`config.mk`:
```
export PLATFORM = asap7
export DESIGN_NAME = exception_ctrl
export DESIGN_NICKNAME = d
export VERILOG_FILES = /design/src/rtl/exception_ctrl.sv
export SDC_FILE = /design/constraint.sdc
export NUM_CORES = 1
export LEC_CHECK = 0
export BUFFER_PORTS_ARGS = -buffer_cell BUFx2_ASAP7_75t_R
export CORE_MARGIN = 2
export CORE_UTILIZATION = 58
export CORNER = TC
export DETAILED_ROUTE_END_ITERATION = 16
export MAX_ROUTING_LAYER = M5
export PLACE_DENSITY = 0.83
export SETUP_SLACK_MARGIN = 50.0
export SLEW_MARGIN = 0
export SYNTH_ARGS = -nofsm -noshare
export SYNTH_HDL_FRONTEND = slang
export SYNTH_SLANG_ARGS = --single-unit
```
`constraint.sdc`:
```
# times in ps, capacitances in fF
create_clock -name clk -period 530 [get_ports clk]
set_input_delay 106 -clock clk [delete_from_list [all_inputs] [get_ports clk]]
set_output_delay 106 -clock clk [all_outputs]
set_load 1 [all_outputs]
```
`src/rtl/exception_ctrl.sv`:
```
// CP0 exception controller: selects the highest-priority MEM-stage exception,
// redirects fetch, and maintains Status/Cause/EPC/BadVAddr/Count/Compare.
module exception_ctrl #(
  parameter logic [31:0] EXC_ENTRY = 32'hBFC00380
) (
  input  logic        clk,
  input  logic        rst,
  input  logic        mem_valid,
  input  logic [31:0] mem_pc,
  input  logic        mem_in_delayslot,
  input  logic        eret_flag,
  input  logic        syscall_flag,
  input  logic        break_flag,
  input  logic        ri_flag,
  input  logic        ov_flag,
  input  logic        if_adel,
  input  logic        mem_adel,
  input  logic        mem_ades,
  input  logic [31:0] mem_addr,
  input  logic [5:0]  hw_int,
  input  logic        cp0_we,
  input  logic [4:0]  cp0_waddr,
  input  logic [31:0] cp0_wdata,
  input  logic [4:0]  cp0_raddr,
  output logic [31:0] cp0_rdata,
  output logic        flush,
  output logic [31:0] exc_pc
);

  localparam logic [4:0] REG_BADVADDR = 5'd8;
  localparam logic [4:0] REG_COUNT    = 5'd9;
  localparam logic [4:0] REG_COMPARE  = 5'd11;
  localparam logic [4:0] REG_STATUS   = 5'd12;
  localparam logic [4:0] REG_CAUSE    = 5'd13;
  localparam logic [4:0] REG_EPC      = 5'd14;

  localparam logic [4:0] CODE_INT  = 5'h00;
  localparam logic [4:0] CODE_ADEL = 5'h04;
  localparam logic [4:0] CODE_ADES = 5'h05;
  localparam logic [4:0] CODE_SYS  = 5'h08;
  localparam logic [4:0] CODE_BP   = 5'h09;
  localparam logic [4:0] CODE_RI   = 5'h0a;
  localparam logic [4:0] CODE_OV   = 5'h0c;

  logic [31:0] badvaddr, count, compare, epc;
  logic [7:0]  status_im;
  logic        status_exl, status_ie;
  logic        cause_bd;
  logic [5:0]  cause_ip_hw;
  logic [1:0]  cause_ip_sw;
  logic [4:0]  cause_exccode;
  logic        toggle, timer_int;

  logic [7:0]  cause_ip;
  logic        int_req, exc_take, eret_take, fetch_err, data_err, wr;
  logic [4:0]  exc_code;
  logic [31:0] status_word, cause_word;

  assign cause_ip    = {cause_ip_hw, cause_ip_sw};
  assign status_word = {9'd0, 1'b1, 6'd0, status_im, 6'd0, status_exl, status_ie};
  assign cause_word  = {cause_bd, 15'd0, cause_ip, 1'b0, cause_exccode, 2'b00};
  assign int_req     = status_ie & ~status_exl & (|(cause_ip & status_im));

  always_comb begin
    exc_take  = 1'b0;
    exc_code  = CODE_INT;
    fetch_err = 1'b0;
    data_err  = 1'b0;
    if (mem_valid) begin
      if (int_req) begin
        exc_take = 1'b1;
        exc_code = CODE_INT;
      end else if (if_adel) begin
        exc_take  = 1'b1;
        exc_code  = CODE_ADEL;
        fetch_err = 1'b1;
      end else if (ri_flag) begin
        exc_take = 1'b1;
        exc_code = CODE_RI;
      end else if (ov_flag) begin
        exc_take = 1'b1;
        exc_code = CODE_OV;
      end else if (syscall_flag) begin
        exc_take = 1'b1;
        exc_code = CODE_SYS;
      end else if (break_flag) begin
        exc_take = 1'b1;
        exc_code = CODE_BP;
      end else if (mem_adel) begin
        exc_take = 1'b1;
        exc_code = CODE_ADEL;
        data_err = 1'b1;
      end else if (mem_ades) begin
        exc_take = 1'b1;
        exc_code = CODE_ADES;
        data_err = 1'b1;
      end
    end
  end

  assign eret_take = mem_valid & eret_flag & ~exc_take;
  assign flush     = rst & (exc_take | eret_take);
  assign exc_pc    = !flush ? 32'd0 : (exc_take ? EXC_ENTRY : epc);
  // A redirect squashes the MTC0 travelling with the faulting instruction.
  assign wr        = cp0_we & ~flush;

  always_comb begin
    cp0_rdata = 32'd0;
    case (cp0_raddr)
      REG_BADVADDR: cp0_rdata = badvaddr;
      REG_COUNT:    cp0_rdata = count;
      REG_COMPARE:  cp0_rdata = compare;
      REG_STATUS:   cp0_rdata = status_word;
      REG_CAUSE:    cp0_rdata = cause_word;
      REG_EPC:      cp0_rdata = epc;
      default:      cp0_rdata = 32'd0;
    endcase
  end

  always_ff @(posedge clk) begin
    if (!rst) begin
      badvaddr      <= 32'd0;
      count         <= 32'd0;
      compare       <= 32'd0;
      epc           <= 32'd0;
      status_im     <= 8'd0;
      status_exl    <= 1'b0;
      status_ie     <= 1'b0;
      cause_bd      <= 1'b0;
      cause_ip_hw   <= 6'd0;
      cause_ip_sw   <= 2'd0;
      cause_exccode <= 5'd0;
      toggle        <= 1'b0;
      timer_int     <= 1'b0;
    end else begin
      cause_ip_hw <= {hw_int[5] | timer_int, hw_int[4:0]};

      if (wr && cp0_waddr == REG_COUNT) begin
        count  <= cp0_wdata;
        toggle <= 1'b0;
      end else begin
        toggle <= ~toggle;
        if (toggle) count <= count + 32'd1;
      end

      if (wr && cp0_waddr == REG_COMPARE) begin
        compare   <= cp0_wdata;
        timer_int <= 1'b0;
      end else if (count == compare) begin
        timer_int <= 1'b1;
      end

      if (wr && cp0_waddr == REG_STATUS) begin
        status_im  <= cp0_wdata[15:8];
        status_exl <= cp0_wdata[1];
        status_ie  <= cp0_wdata[0];
      end
      if (wr && cp0_waddr == REG_CAUSE) cause_ip_sw <= cp0_wdata[9:8];
      if (wr && cp0_waddr == REG_EPC)   epc <= cp0_wdata;

      if (exc_take) begin
        cause_exccode <= exc_code;
        status_exl    <= 1'b1;
        // Nested exceptions keep the original return point.
        if (!status_exl) begin
          epc      <= mem_in_delayslot ? (mem_pc - 32'd4) : mem_pc;
          cause_bd <= mem_in_delayslot;
        end
        if (fetch_err)     badvaddr <= mem_pc;
        else if (data_err) badvaddr <= mem_addr;
      end else if (eret_take) begin
        status_exl <= 1'b0;
      end
    end
  end

endmodule
```
==> flow_summary.json, run 1 <==
{
  "regToRegEndpoint": "count[31]$_SDFFE_PN0P_",
  "leakagePower_nw": 149,
  "period_minus_slack_ps": 473,
  "synth_flop_cell": "DFFHQNx1",
  "synthesis.nets": 1199,
  "die_h_um": 19.4,
  "yosysTopAreaCell": "DFFHQNx1",
  "rsz0062_at_grt": "no",
  "finalCritPeriodShare_pct": 89.3,
  "setup_ws_ps": 56.8,
  "final_nets": 1345,
  "cp-start-kind": "flop",
  "finalSetupTns_ps": 0,
  "drt_iter0_markers": 457,
  "synth-seq-area-share_pct": 32.3,
  "setup_viol": 0,
  "place_area_um2": 151,
  "power_switching_mw": 0.243,
  "p_int_mw": 0.596,
  "synth_cell_types": 30,
  "r2r_cells": 7,
  "min_path_cells": 2,
  "status": "complete, no violations",
  "place_ws_ps": 47.2,
  "wl_m4_um": 612,
  "hold_viol": 0,
  "place_hpwl_mm": 2.90,
  "critPathRequiredTime_ps": 424,
  "ant_nets": 0,
  "synth.top_cell.area_share_pct": 32.3,
  "n_fill_cell": 1209,
  "floorplan.die.width_um": 19.4,
  "crit_type": "reg -> out",
  "ios": 190,
  "wl_mm": 3.94,
  "clk_pin_slew_ps": 19,
  "p_seq_share_pct": 44.9,
  "m2Wirelength_mm": 1.35,
  "swShare_pct": 29.0,
  "tightest_slew_ps": 245,
  "diodes": 0,
  "cts_tree": "done",
  "cts.htree.levels": 4,
  "drc_errors": 0,
  "drive_gt1_share_pct": 47.9,
  "synth-seq-cells": 153,
  "topRoutingLayerUsed": "M5",
  "areaGrowthSynthToFinish_pct": 14.1,
  "r2r_slack_ps": 90,
  "track_usage_pct": 15.5,
  "cp_max_fo": 15,
  "clock.fmax_mhz": 2110,
  "slew_violations": 0,
  "first_global_vias": 10100,
  "pwr-share-clk_pct": 39.5,
  "yosysWarningCount": 1,
  "ir_drop_mv": 2.14,
  "fin_area_um2": 158,
  "worstSetupEndpointType": "output port",
  "wl_m3_mm": 1.74,
  "syn_area_per_cell_um2": 0.129,
  "cts_made_buffers": 17,
  "syn-cell-area_um2": 138,
  "comb_power_share_pct": 15.6,
  "insertion_delay_ps": 86,
  "powerDensity_nw_per_um2": 5320,
  "grt_pass1_wl_mm": 5.80,
  "initial_core_util_pct": 59.6,
  "core-area_um2": 232,
  "io_buffers": 189,
  "place.gp.congestion": 0.665,
  "min_path_type": "in -> reg",
  "syn_inst": 1074,
  "clock-root-buffer": "BUFx4",
  "fp.dieArea_um2": 378,
  "holdPathEnd": "cause_ip_hw[0]$_SDFF_PN0_",
  "fin_worst_skew_ps": 6.10,
  "worstHoldStart": "hw_int[0]",
  "vias": 11600,
  "max-cap-violations": 0,
  "clockBufferDepth": 2,
  "rows": 56,
  "overflow": 0,
  "synthTopCellsByArea": "DFFHQNx1 32%, OA211x2 9.1%, NAND2x1 6.2%, XNOR2x2 5.9%, BUFx2 4.7%",
  "slew_headroom_pct": 23.4,
  "crit_arrival_ps": 367,
  "dr.pass1.iters": 7,
  "post_drt_wl_per_cell_um": 2.93,
  "grt_max_degree": 156,
  "cts.sinks": 153,
  "via_per_inst": 8.66,
  "r2r_start": "count[11]$_SDFFE_PN0P_",
  "synth-async-reset-ratio_pct": 0
}
[worst max-delay path by stage]
| stage | startpoint | endpoint | slack, ps | cells past startpoint |
|---|---|---|---|---|
| after floorplan | mem_adel | exc_pc[22] | 80 | 8 |
| after global placement | mem_ades | count[7]$_SDFFE_PN0P_ | 50 | 11 |
| after detailed placement | mem_ades | count[7]$_SDFFE_PN0P_ | 47 | 11 |
| after CTS | status_im[7]$_SDFFE_PN0P_ | exc_pc[1] | 59 | 7 |
| after global routing | status_im[7]$_SDFFE_PN0P_ | exc_pc[1] | 50 | 7 |
| final | status_im[7]$_SDFFE_PN0P_ | exc_pc[14] | 57 | 8 |
[per-stage QoR]
| step | utilization [%] | cells | hold slack (ps) | total power [mW] |
|---|---|---|---|---|
| 3_3_place_gp | 64.9 | 1304 | 69.3 | 0.515 |
| 3_5_place_dp | 64.9 | 1304 | 69.2 | 0.516 |
| 2_1_floorplan | - | 1074 | 66.1 | 0.478 |
| 5_1_grt | 68.0 | 1345 | 32.4 | 0.852 |
| 6_report | 68.0 | 1345 | 37.0 | 0.840 |
| 4_1_cts | 67.8 | 1338 | 35.7 | 0.835 |
[sequential cells by signal, indices dropped and copies added (netlist names)]
register and cells:
badvaddr 32, cause_bd 1, cause_exccode 4, cause_ip_hw 6, cause_ip_sw 2, compare 32, count 32, epc 32
status_exl 1, status_ie 1, status_im 8, timer_int 1, toggle 1
[cell families (layout without fill, tap and decap cells)]
group	after synthesis	count (layout)	synth area share, %
AO/OA/AOI/OAI	368	368	32.4
flip-flops	153	153	32.3
AND/OR/NAND/NOR	317	317	20.8
XOR/XNOR	60	60	6.97
buffers and inverters	176	335	7.55
[synthesized netlist by cell type (3+ instances only)]
library cell  instances
INVx1                85
OA22x2               39
OR3x1                37
NAND3x1               3
DFFHQNx1            153
BUFx2                89
AND4x1               12
NAND2x1              98
OA211x2             108
OAI21x1              18
OA222x2               8
NOR2x1               11
AO21x1               40
OR4x1                30
AND3x1               53
AO221x1              27
OAI22x1              44
OR5x1                 8
XOR2x2                8
OA21x2               62
AOI21x1               7
AOI211x1              4
AO32x1               11
OR2x2                17
AND2x2               47
XNOR2x2              51
[layer usage]
metal,vias up,global-route usage [%]
M7,-,-
M6,0,-
M5,0,5.03
M4,164,3.74
M3,1113,21.4
M2,6158,28.4
M1,4214,-
[layout make-up]
type,instances,area (um^2),share of cell area [%]
multi-input combinational,745,83.2,52.8
sequential,153,44.6,28.3
timing repair buffer,218,16.6,10.5
clock buffer,18,3.81,2.41
inverter,85,3.72,2.36
tap,112,3.27,2.07
clock inverter,14,2.57,1.63
[timing repair]
action | CTS | global route
setup endpoints to repair | 16 | 25
pin swaps | 1 | 1
setup buffers | 2 | 7
hold buffers | 0 | 0
resized for setup | 0 | 0
[cells in the final DEF, fill, tap and decap left out, drive strengths merged]
cell and instances:
AO221 27, XNOR2 52, OA222 8, AO21 40
NAND3 3, OR4 30, XOR2 8, INV 94
AND3 53, BUF 236, AOI211 4, OR3 37
OA21 62, OR5 8, OAI21 18, OR2 17
OA22 39, AND2 47, AND5 1, AOI21 7
AO32 11, OAI22 44, DFFHQN 153, AND4 12
NAND2 98, CKINVDC 5, NOR2 11, OA211 108
[power by group through the flow]
stage | Sequential [mW] | Combinational (mW) | Clock, mW
floorplan | 0.385 | 0.0925 | 0
global placement | 0.389 | 0.127 | 0
detailed placement | 0.389 | 0.127 | 0
CTS | 0.377 | 0.129 | 0.328
global route | 0.378 | 0.135 | 0.339
finish | 0.377 | 0.131 | 0.331
[critical path, cell delays in order (launching register included)]
cell and delay (ps):
DFFHQNx1 66, OAI22x1 22, OR4x1 48, AO21x1 31, NAND2x1 16, INVx1 17, BUFx3 33, AND3x1 24
BUFx2 21
Note: power is estimated with default switching activity, not from simulation.
==> inputs of run 2 (changes only) <==
--- a/config.mk
+++ b/config.mk
@@ -17,3 +17,4 @@
 export SYNTH_ARGS = -nofsm -noshare
 export SYNTH_HDL_FRONTEND = slang
 export SYNTH_SLANG_ARGS = --single-unit
+export TNS_END_PERCENT = 1
==> constraint.sdc (replaced) <==
# times in ps, capacitances in fF
create_clock -name clk -period 530 [get_ports clk]
set_input_delay 26.5 -clock clk [delete_from_list [all_inputs] [get_ports clk]]
set_output_delay 26.5 -clock clk [all_outputs]
set_load 1 [all_outputs]
==> flow_summary.json, run 2 (synthesized netlist as in run 1, its figures left out) <==
{
  "status": "complete, no violations",
  "post_drt_wl_per_cell_um": 2.79,
  "wl_mm": 4.18,
  "finalSetupTns_ps": 0,
  "use_m3_pct": 23.5,
  "min_path_type": "in -> reg",
  "max-cap-violations": 0,
  "fin_area_um2": 169,
  "gr-usage-m4_pct": 5.12,
  "diodes": 0,
  "period_minus_slack_ps": 458,
  "worstHoldStart": "mem_valid",
  "cts.sinks": 153,
  "io_buffers": 189,
  "fp.dieArea_um2": 378,
  "insertion_delay_ps": 88,
  "drc_errors": 0,
  "vias": 12500,
  "place_ws_ps": 92.7,
  "grt_util_m2_pct": 28.8,
  "powerDensity_nw_per_um2": 5420,
  "cpPeakStageDelay_ps": 68,
  "power_switching_mw": 0.243,
  "cp_max_fo": 33,
  "swShare_pct": 26.5,
  "rsz0062_at_grt": "no",
  "mostFrequentLayoutCells": "356 x BUFx2, 153 x DFFHQNx1, 108 x OA211x2",
  "p_seq_share_pct": 41.2,
  "setup_ws_ps": 71.7,
  "place_hpwl_mm": 2.90,
  "slew_violations": 0,
  "grt_busiest_layer": "M2",
  "p_total_mw": 0.917,
  "stdcell_count": 1499,
  "crit_arrival_ps": 537,
  "r2r_start": "status_im[0]$_SDFFE_PN0P_",
  "clockBufferDepth": 2,
  "ant_nets": 0,
  "first_global_vias": 11000,
  "place.gp.congestion": 0.695,
  "tightest_slew_ps": 229,
  "comb_power_share_pct": 16.7,
  "p_int_mw": 0.673,
  "ios": 190,
  "drt_iter0_markers": 357,
  "die_h_um": 19.4,
  "cp-start-kind": "flop",
  "grt_max_degree": 156,
  "clock.fmax_mhz": 2180,
  "drive_gt1_share_pct": 53.6,
  "setup_viol": 0,
  "cts_made_buffers": 17,
  "dp_cells": 1299,
  "crit_buf_inv": 3,
  "cp_slowest_cell": "DFFHQNx1",
  "cp_top_family": "compound AO/OA/AOI/OAI gates",
  "core-area_um2": 232,
  "final_common_cell": "BUFx2",
  "cts_hold_buf": 162,
  "final_nets": 1499,
  "cts_resized": 0,
  "grt_pass1_wl_mm": 6.17,
  "rows": 56,
  "path_cells": "OAI22x1 -> OR4x1 -> AO21x1 -> NAND2x1 -> INVx1 -> BUFx3 -> OR5x1 -> BUFx3 -> OA211x2 -> OA21x2",
  "startpoint": "status_im[0]$_SDFFE_PN0P_",
  "cts_setup_buffers": 0,
  "n_fill_cell": 1054,
  "crit_type": "reg -> reg",
  "crit_top_cell": "BUFx3",
  "initial_core_util_pct": 59.6,
  "cts_tree": "done",
  "via_per_inst": 8.36,
  "areaGrowthSynthToFinish_pct": 22.3,
  "place_area_um2": 150,
  "floorplan.die.width_um": 19.4,
  "dr.pass1.iters": 6,
  "clk_pin_slew_ps": 18,
  "slew_headroom_pct": 28.5,
  "ir_drop_mv": 2.44,
  "worstSetupEndpointType": "flop",
  "hold_viol": 0,
  "cts.htree.levels": 4,
  "clock-root-buffer": "BUFx4",
  "leakagePower_nw": 160,
  "overflow": 0,
  "track_usage_pct": 16.5,
  "finalCritPeriodShare_pct": 86.5,
  "critPathRequiredTime_ps": 608,
  "fin_worst_skew_ps": 8.42,
  "pwr-share-clk_pct": 42.1
}
run 2: stage by stage:
step	util (%)	hold slack, ps
floorplan	-	32.5
global placement	64.7	49.4
detailed placement	64.7	49.4
CTS	72.7	0.0227
global route	72.9	0.100
finish	72.9	2.04
run 2: power groups by stage:
stage               clock [mW]  sequential [mW]  combinational [mW]
floorplan                    0            0.385              0.0925
global placement             0            0.389               0.126
detailed placement           0            0.389               0.127
CTS                      0.384            0.378               0.149
global route             0.394            0.378               0.158
finish                   0.386            0.378               0.153
run 2: final cells by class:
cell class | instances | area (um^2) | area share (%)
Clock buffer | 23 | 5.44 | 3.22
Clock inverter | 9 | 1.41 | 0.836
Inverter | 85 | 3.72 | 2.20
Multi-Input combinational cell | 745 | 83.2 | 49.2
Sequential cell | 153 | 44.6 | 26.4
Tap cell | 112 | 3.27 | 1.93
Timing Repair Buffer | 372 | 27.4 | 16.2
run 2: per-layer routing:
layer  routed length [um]  part of all wire, %
M6                      0                    0
M4                    708                   17
M5                    243                  5.8
M7                      0                    0
M3                   1870                   45
M2                   1350                   32
run 2: worst paths after layout:
path	cells past startpoint	endpoint	slack, ps
setup / recovery	10	count[13]$_SDFFE_PN0P_	72
hold / removal	4	status_exl$_SDFFE_PN0P_	2
setup reg to reg	10	count[13]$_SDFFE_PN0P_	72
hold reg to reg	2	cause_exccode[0]$_SDFFE_PN0P_	71
run 2: worst min-delay path, delay by kind of cell:
kind	cells	cell delay, ps
simple gates	2	31
buf+inv	1	22
compound gates	1	23
==> inputs of run 3 (changes only) <==
--- a/config.mk
+++ b/config.mk
@@ -6,12 +6,13 @@
 export NUM_CORES = 1
 export LEC_CHECK = 0
 export BUFFER_PORTS_ARGS = -buffer_cell BUFx2_ASAP7_75t_R
+export CELL_PAD_IN_SITES_DETAIL_PLACEMENT = 1
+export CELL_PAD_IN_SITES_GLOBAL_PLACEMENT = 2
 export CORE_MARGIN = 2
-export CORE_UTILIZATION = 58
+export CORE_UTILIZATION = 37
 export CORNER = TC
 export DETAILED_ROUTE_END_ITERATION = 16
-export MAX_ROUTING_LAYER = M5
-export PLACE_DENSITY = 0.83
+export PLACE_DENSITY_LB_ADDON = 0.1
 export SETUP_SLACK_MARGIN = 50.0
 export SLEW_MARGIN = 0
 export SYNTH_ARGS = -nofsm -noshare
==> flow_summary.json, run 3 (synthesized netlist as in run 1, its figures left out) <==
{
  "fin_worst_skew_ps": 6.31,
  "dr.pass1.iters": 4,
  "slew_violations": 0,
  "cts.sinks": 153,
  "drive_gt1_share_pct": 54.1,
  "rows": 71,
  "cp_slowest_cell": "DFFHQNx1",
  "powerDensity_nw_per_um2": 5130,
  "cts_tree": "done",
  "worstSetupEndpointType": "output port",
  "post-route-util_pct": 46.0,
  "drc_errors": 0,
  "crit_buf_inv": 3,
  "dp_cells": 1331,
  "status": "complete, no violations",
  "drt_iter0_markers": 307,
  "wl_mm": 4.93,
  "rsz0062_at_grt": "no",
  "track_usage_pct": 10.6,
  "clk_pin_slew_ps": 17,
  "slew_headroom_pct": 19.8,
  "clockBufferDepth": 2,
  "initial_core_util_pct": 37.4,
  "n_fill_cell": 2512,
  "core-area_um2": 370,
  "holdWs_ps": 4.35,
  "insertion_delay_ps": 88,
  "p_seq_share_pct": 43.4,
  "min_path_type": "in -> reg",
  "io_buffers": 189,
  "hold_viol": 0,
  "path_cells": "OAI22x1 -> OR4x1 -> AO21x1 -> NAND2x2 -> INVx1 -> BUFx3 -> NAND2x2 -> NOR2x1 -> BUFx2",
  "ios": 190,
  "swShare_pct": 25.9,
  "crit_top_cell": "NAND2x2",
  "place_ws_ps": 66.4,
  "clock-root-buffer": "BUFx4",
  "cp-start-kind": "flop",
  "stdcell_count": 1540,
  "grt_max_degree": 149,
  "crit_arrival_ps": 435,
  "final_nets": 1513,
  "p_int_mw": 0.646,
  "grt_pass1_wl_mm": 6.95,
  "vias": 12300,
  "setup_viol": 0,
  "power_switching_mw": 0.226,
  "finalSetupTns_ps": 0,
  "place_hpwl_mm": 3.56,
  "final_common_cell": "BUFx2",
  "fp.dieArea_um2": 544,
  "clock.fmax_mhz": 2170,
  "first_global_vias": 10800,
  "cp_max_fo": 29,
  "floorplan.die.width_um": 23.3,
  "leakagePower_nw": 160,
  "diodes": 0,
  "finalCritPeriodShare_pct": 87.0,
  "place_area_um2": 151,
  "cts_made_buffers": 17,
  "cts.htree.levels": 4,
  "areaGrowthSynthToFinish_pct": 22.8,
  "pwr-share-clk_pct": 38.6,
  "fin_area_um2": 170,
  "cp_top_family": "simple AND/OR/NAND/NOR gates",
  "critPathRequiredTime_ps": 503,
  "ant_nets": 0,
  "tightest_slew_ps": 257,
  "ir_drop_mv": 1.99,
  "die_h_um": 23.3,
  "via_per_inst": 8.00,
  "comb_power_share_pct": 18.0,
  "overflow": 0,
  "cpPeakStageDelay_ps": 68,
  "setup_ws_ps": 69.0,
  "mostFrequentLayoutCells": "369 x BUFx2, 153 x DFFHQNx1, 108 x OA211x2",
  "period_minus_slack_ps": 461,
  "post_drt_wl_per_cell_um": 3.20,
  "crit_type": "reg -> out",
  "place.gp.congestion": 0.578,
  "max-cap-violations": 0,
  "p_total_mw": 0.872
}
run 3: path summary, 6_finish.rpt:
check / from / to / slack (ps) / cells past startpoint
setup / recovery: status_im[2]$_SDFFE_PN0P_ / exc_pc[0] / 69 / 9
hold / removal: mem_pc[6] / epc[7]$_SDFF_PN0_ / 4 / 4
setup reg to reg: status_im[7]$_SDFFE_PN0P_ / status_im[2]$_SDFFE_PN0P_ / 75 / 9
hold reg to reg: cause_exccode[0]$_SDFFE_PN0P_ / cause_exccode[0]$_SDFFE_PN0P_ / 70 / 2
run 3: final cells by class:
type / count / area, um^2 / share of cell area [%]
Multi-Input combinational cell: 745 / 83.3 / 49.1
Timing Repair Buffer: 386 / 28.6 / 16.9
Clock buffer: 25 / 5.07 / 2.99
Inverter: 85 / 3.72 / 2.19
Clock inverter: 4 / 0.292 / 0.172
Sequential cell: 153 / 44.6 / 26.3
Tap cell: 142 / 4.14 / 2.44
run 3: worst reg2reg max path: stages, from the launching register on:
cell	delay (ps)
DFFHQNx1	67
OAI22x1	19
OR4x1	47
AO21x1	36
NAND2x2	28
INVx1	17
BUFx3	45
OR4x1	111
NAND2x1	37
OA211x2	31
run 3: per-layer routing:
metal / global-route usage [%] / routed length (um) / vias to the layer above
M2: 27.3 / 2200 / 6890
M4: 3.15 / 462 / 129
M1: - / - / 4547
M5: 2.53 / 164 / 0
M6: 0 / 0 / 0
M7: 0 / 0 / -
M3: 18.8 / 2100 / 759
run 3: power groups by stage:
stage | Sequential (mW) | Clock (mW) | Combinational, mW
after floorplan | 0.385 | 0 | 0.0925
after global placement | 0.389 | 0 | 0.132
after detailed placement | 0.389 | 0 | 0.132
after CTS | 0.379 | 0.338 | 0.157
after global routing | 0.379 | 0.349 | 0.165
final | 0.378 | 0.336 | 0.157
run 3: repair_timing:
action,in CTS,in global routing
hold buffers,179,1
setup buffers,0,0
endpoints found under the setup margin,3,3
gates resized for setup,1,1
endpoints found under the hold margin,148,1
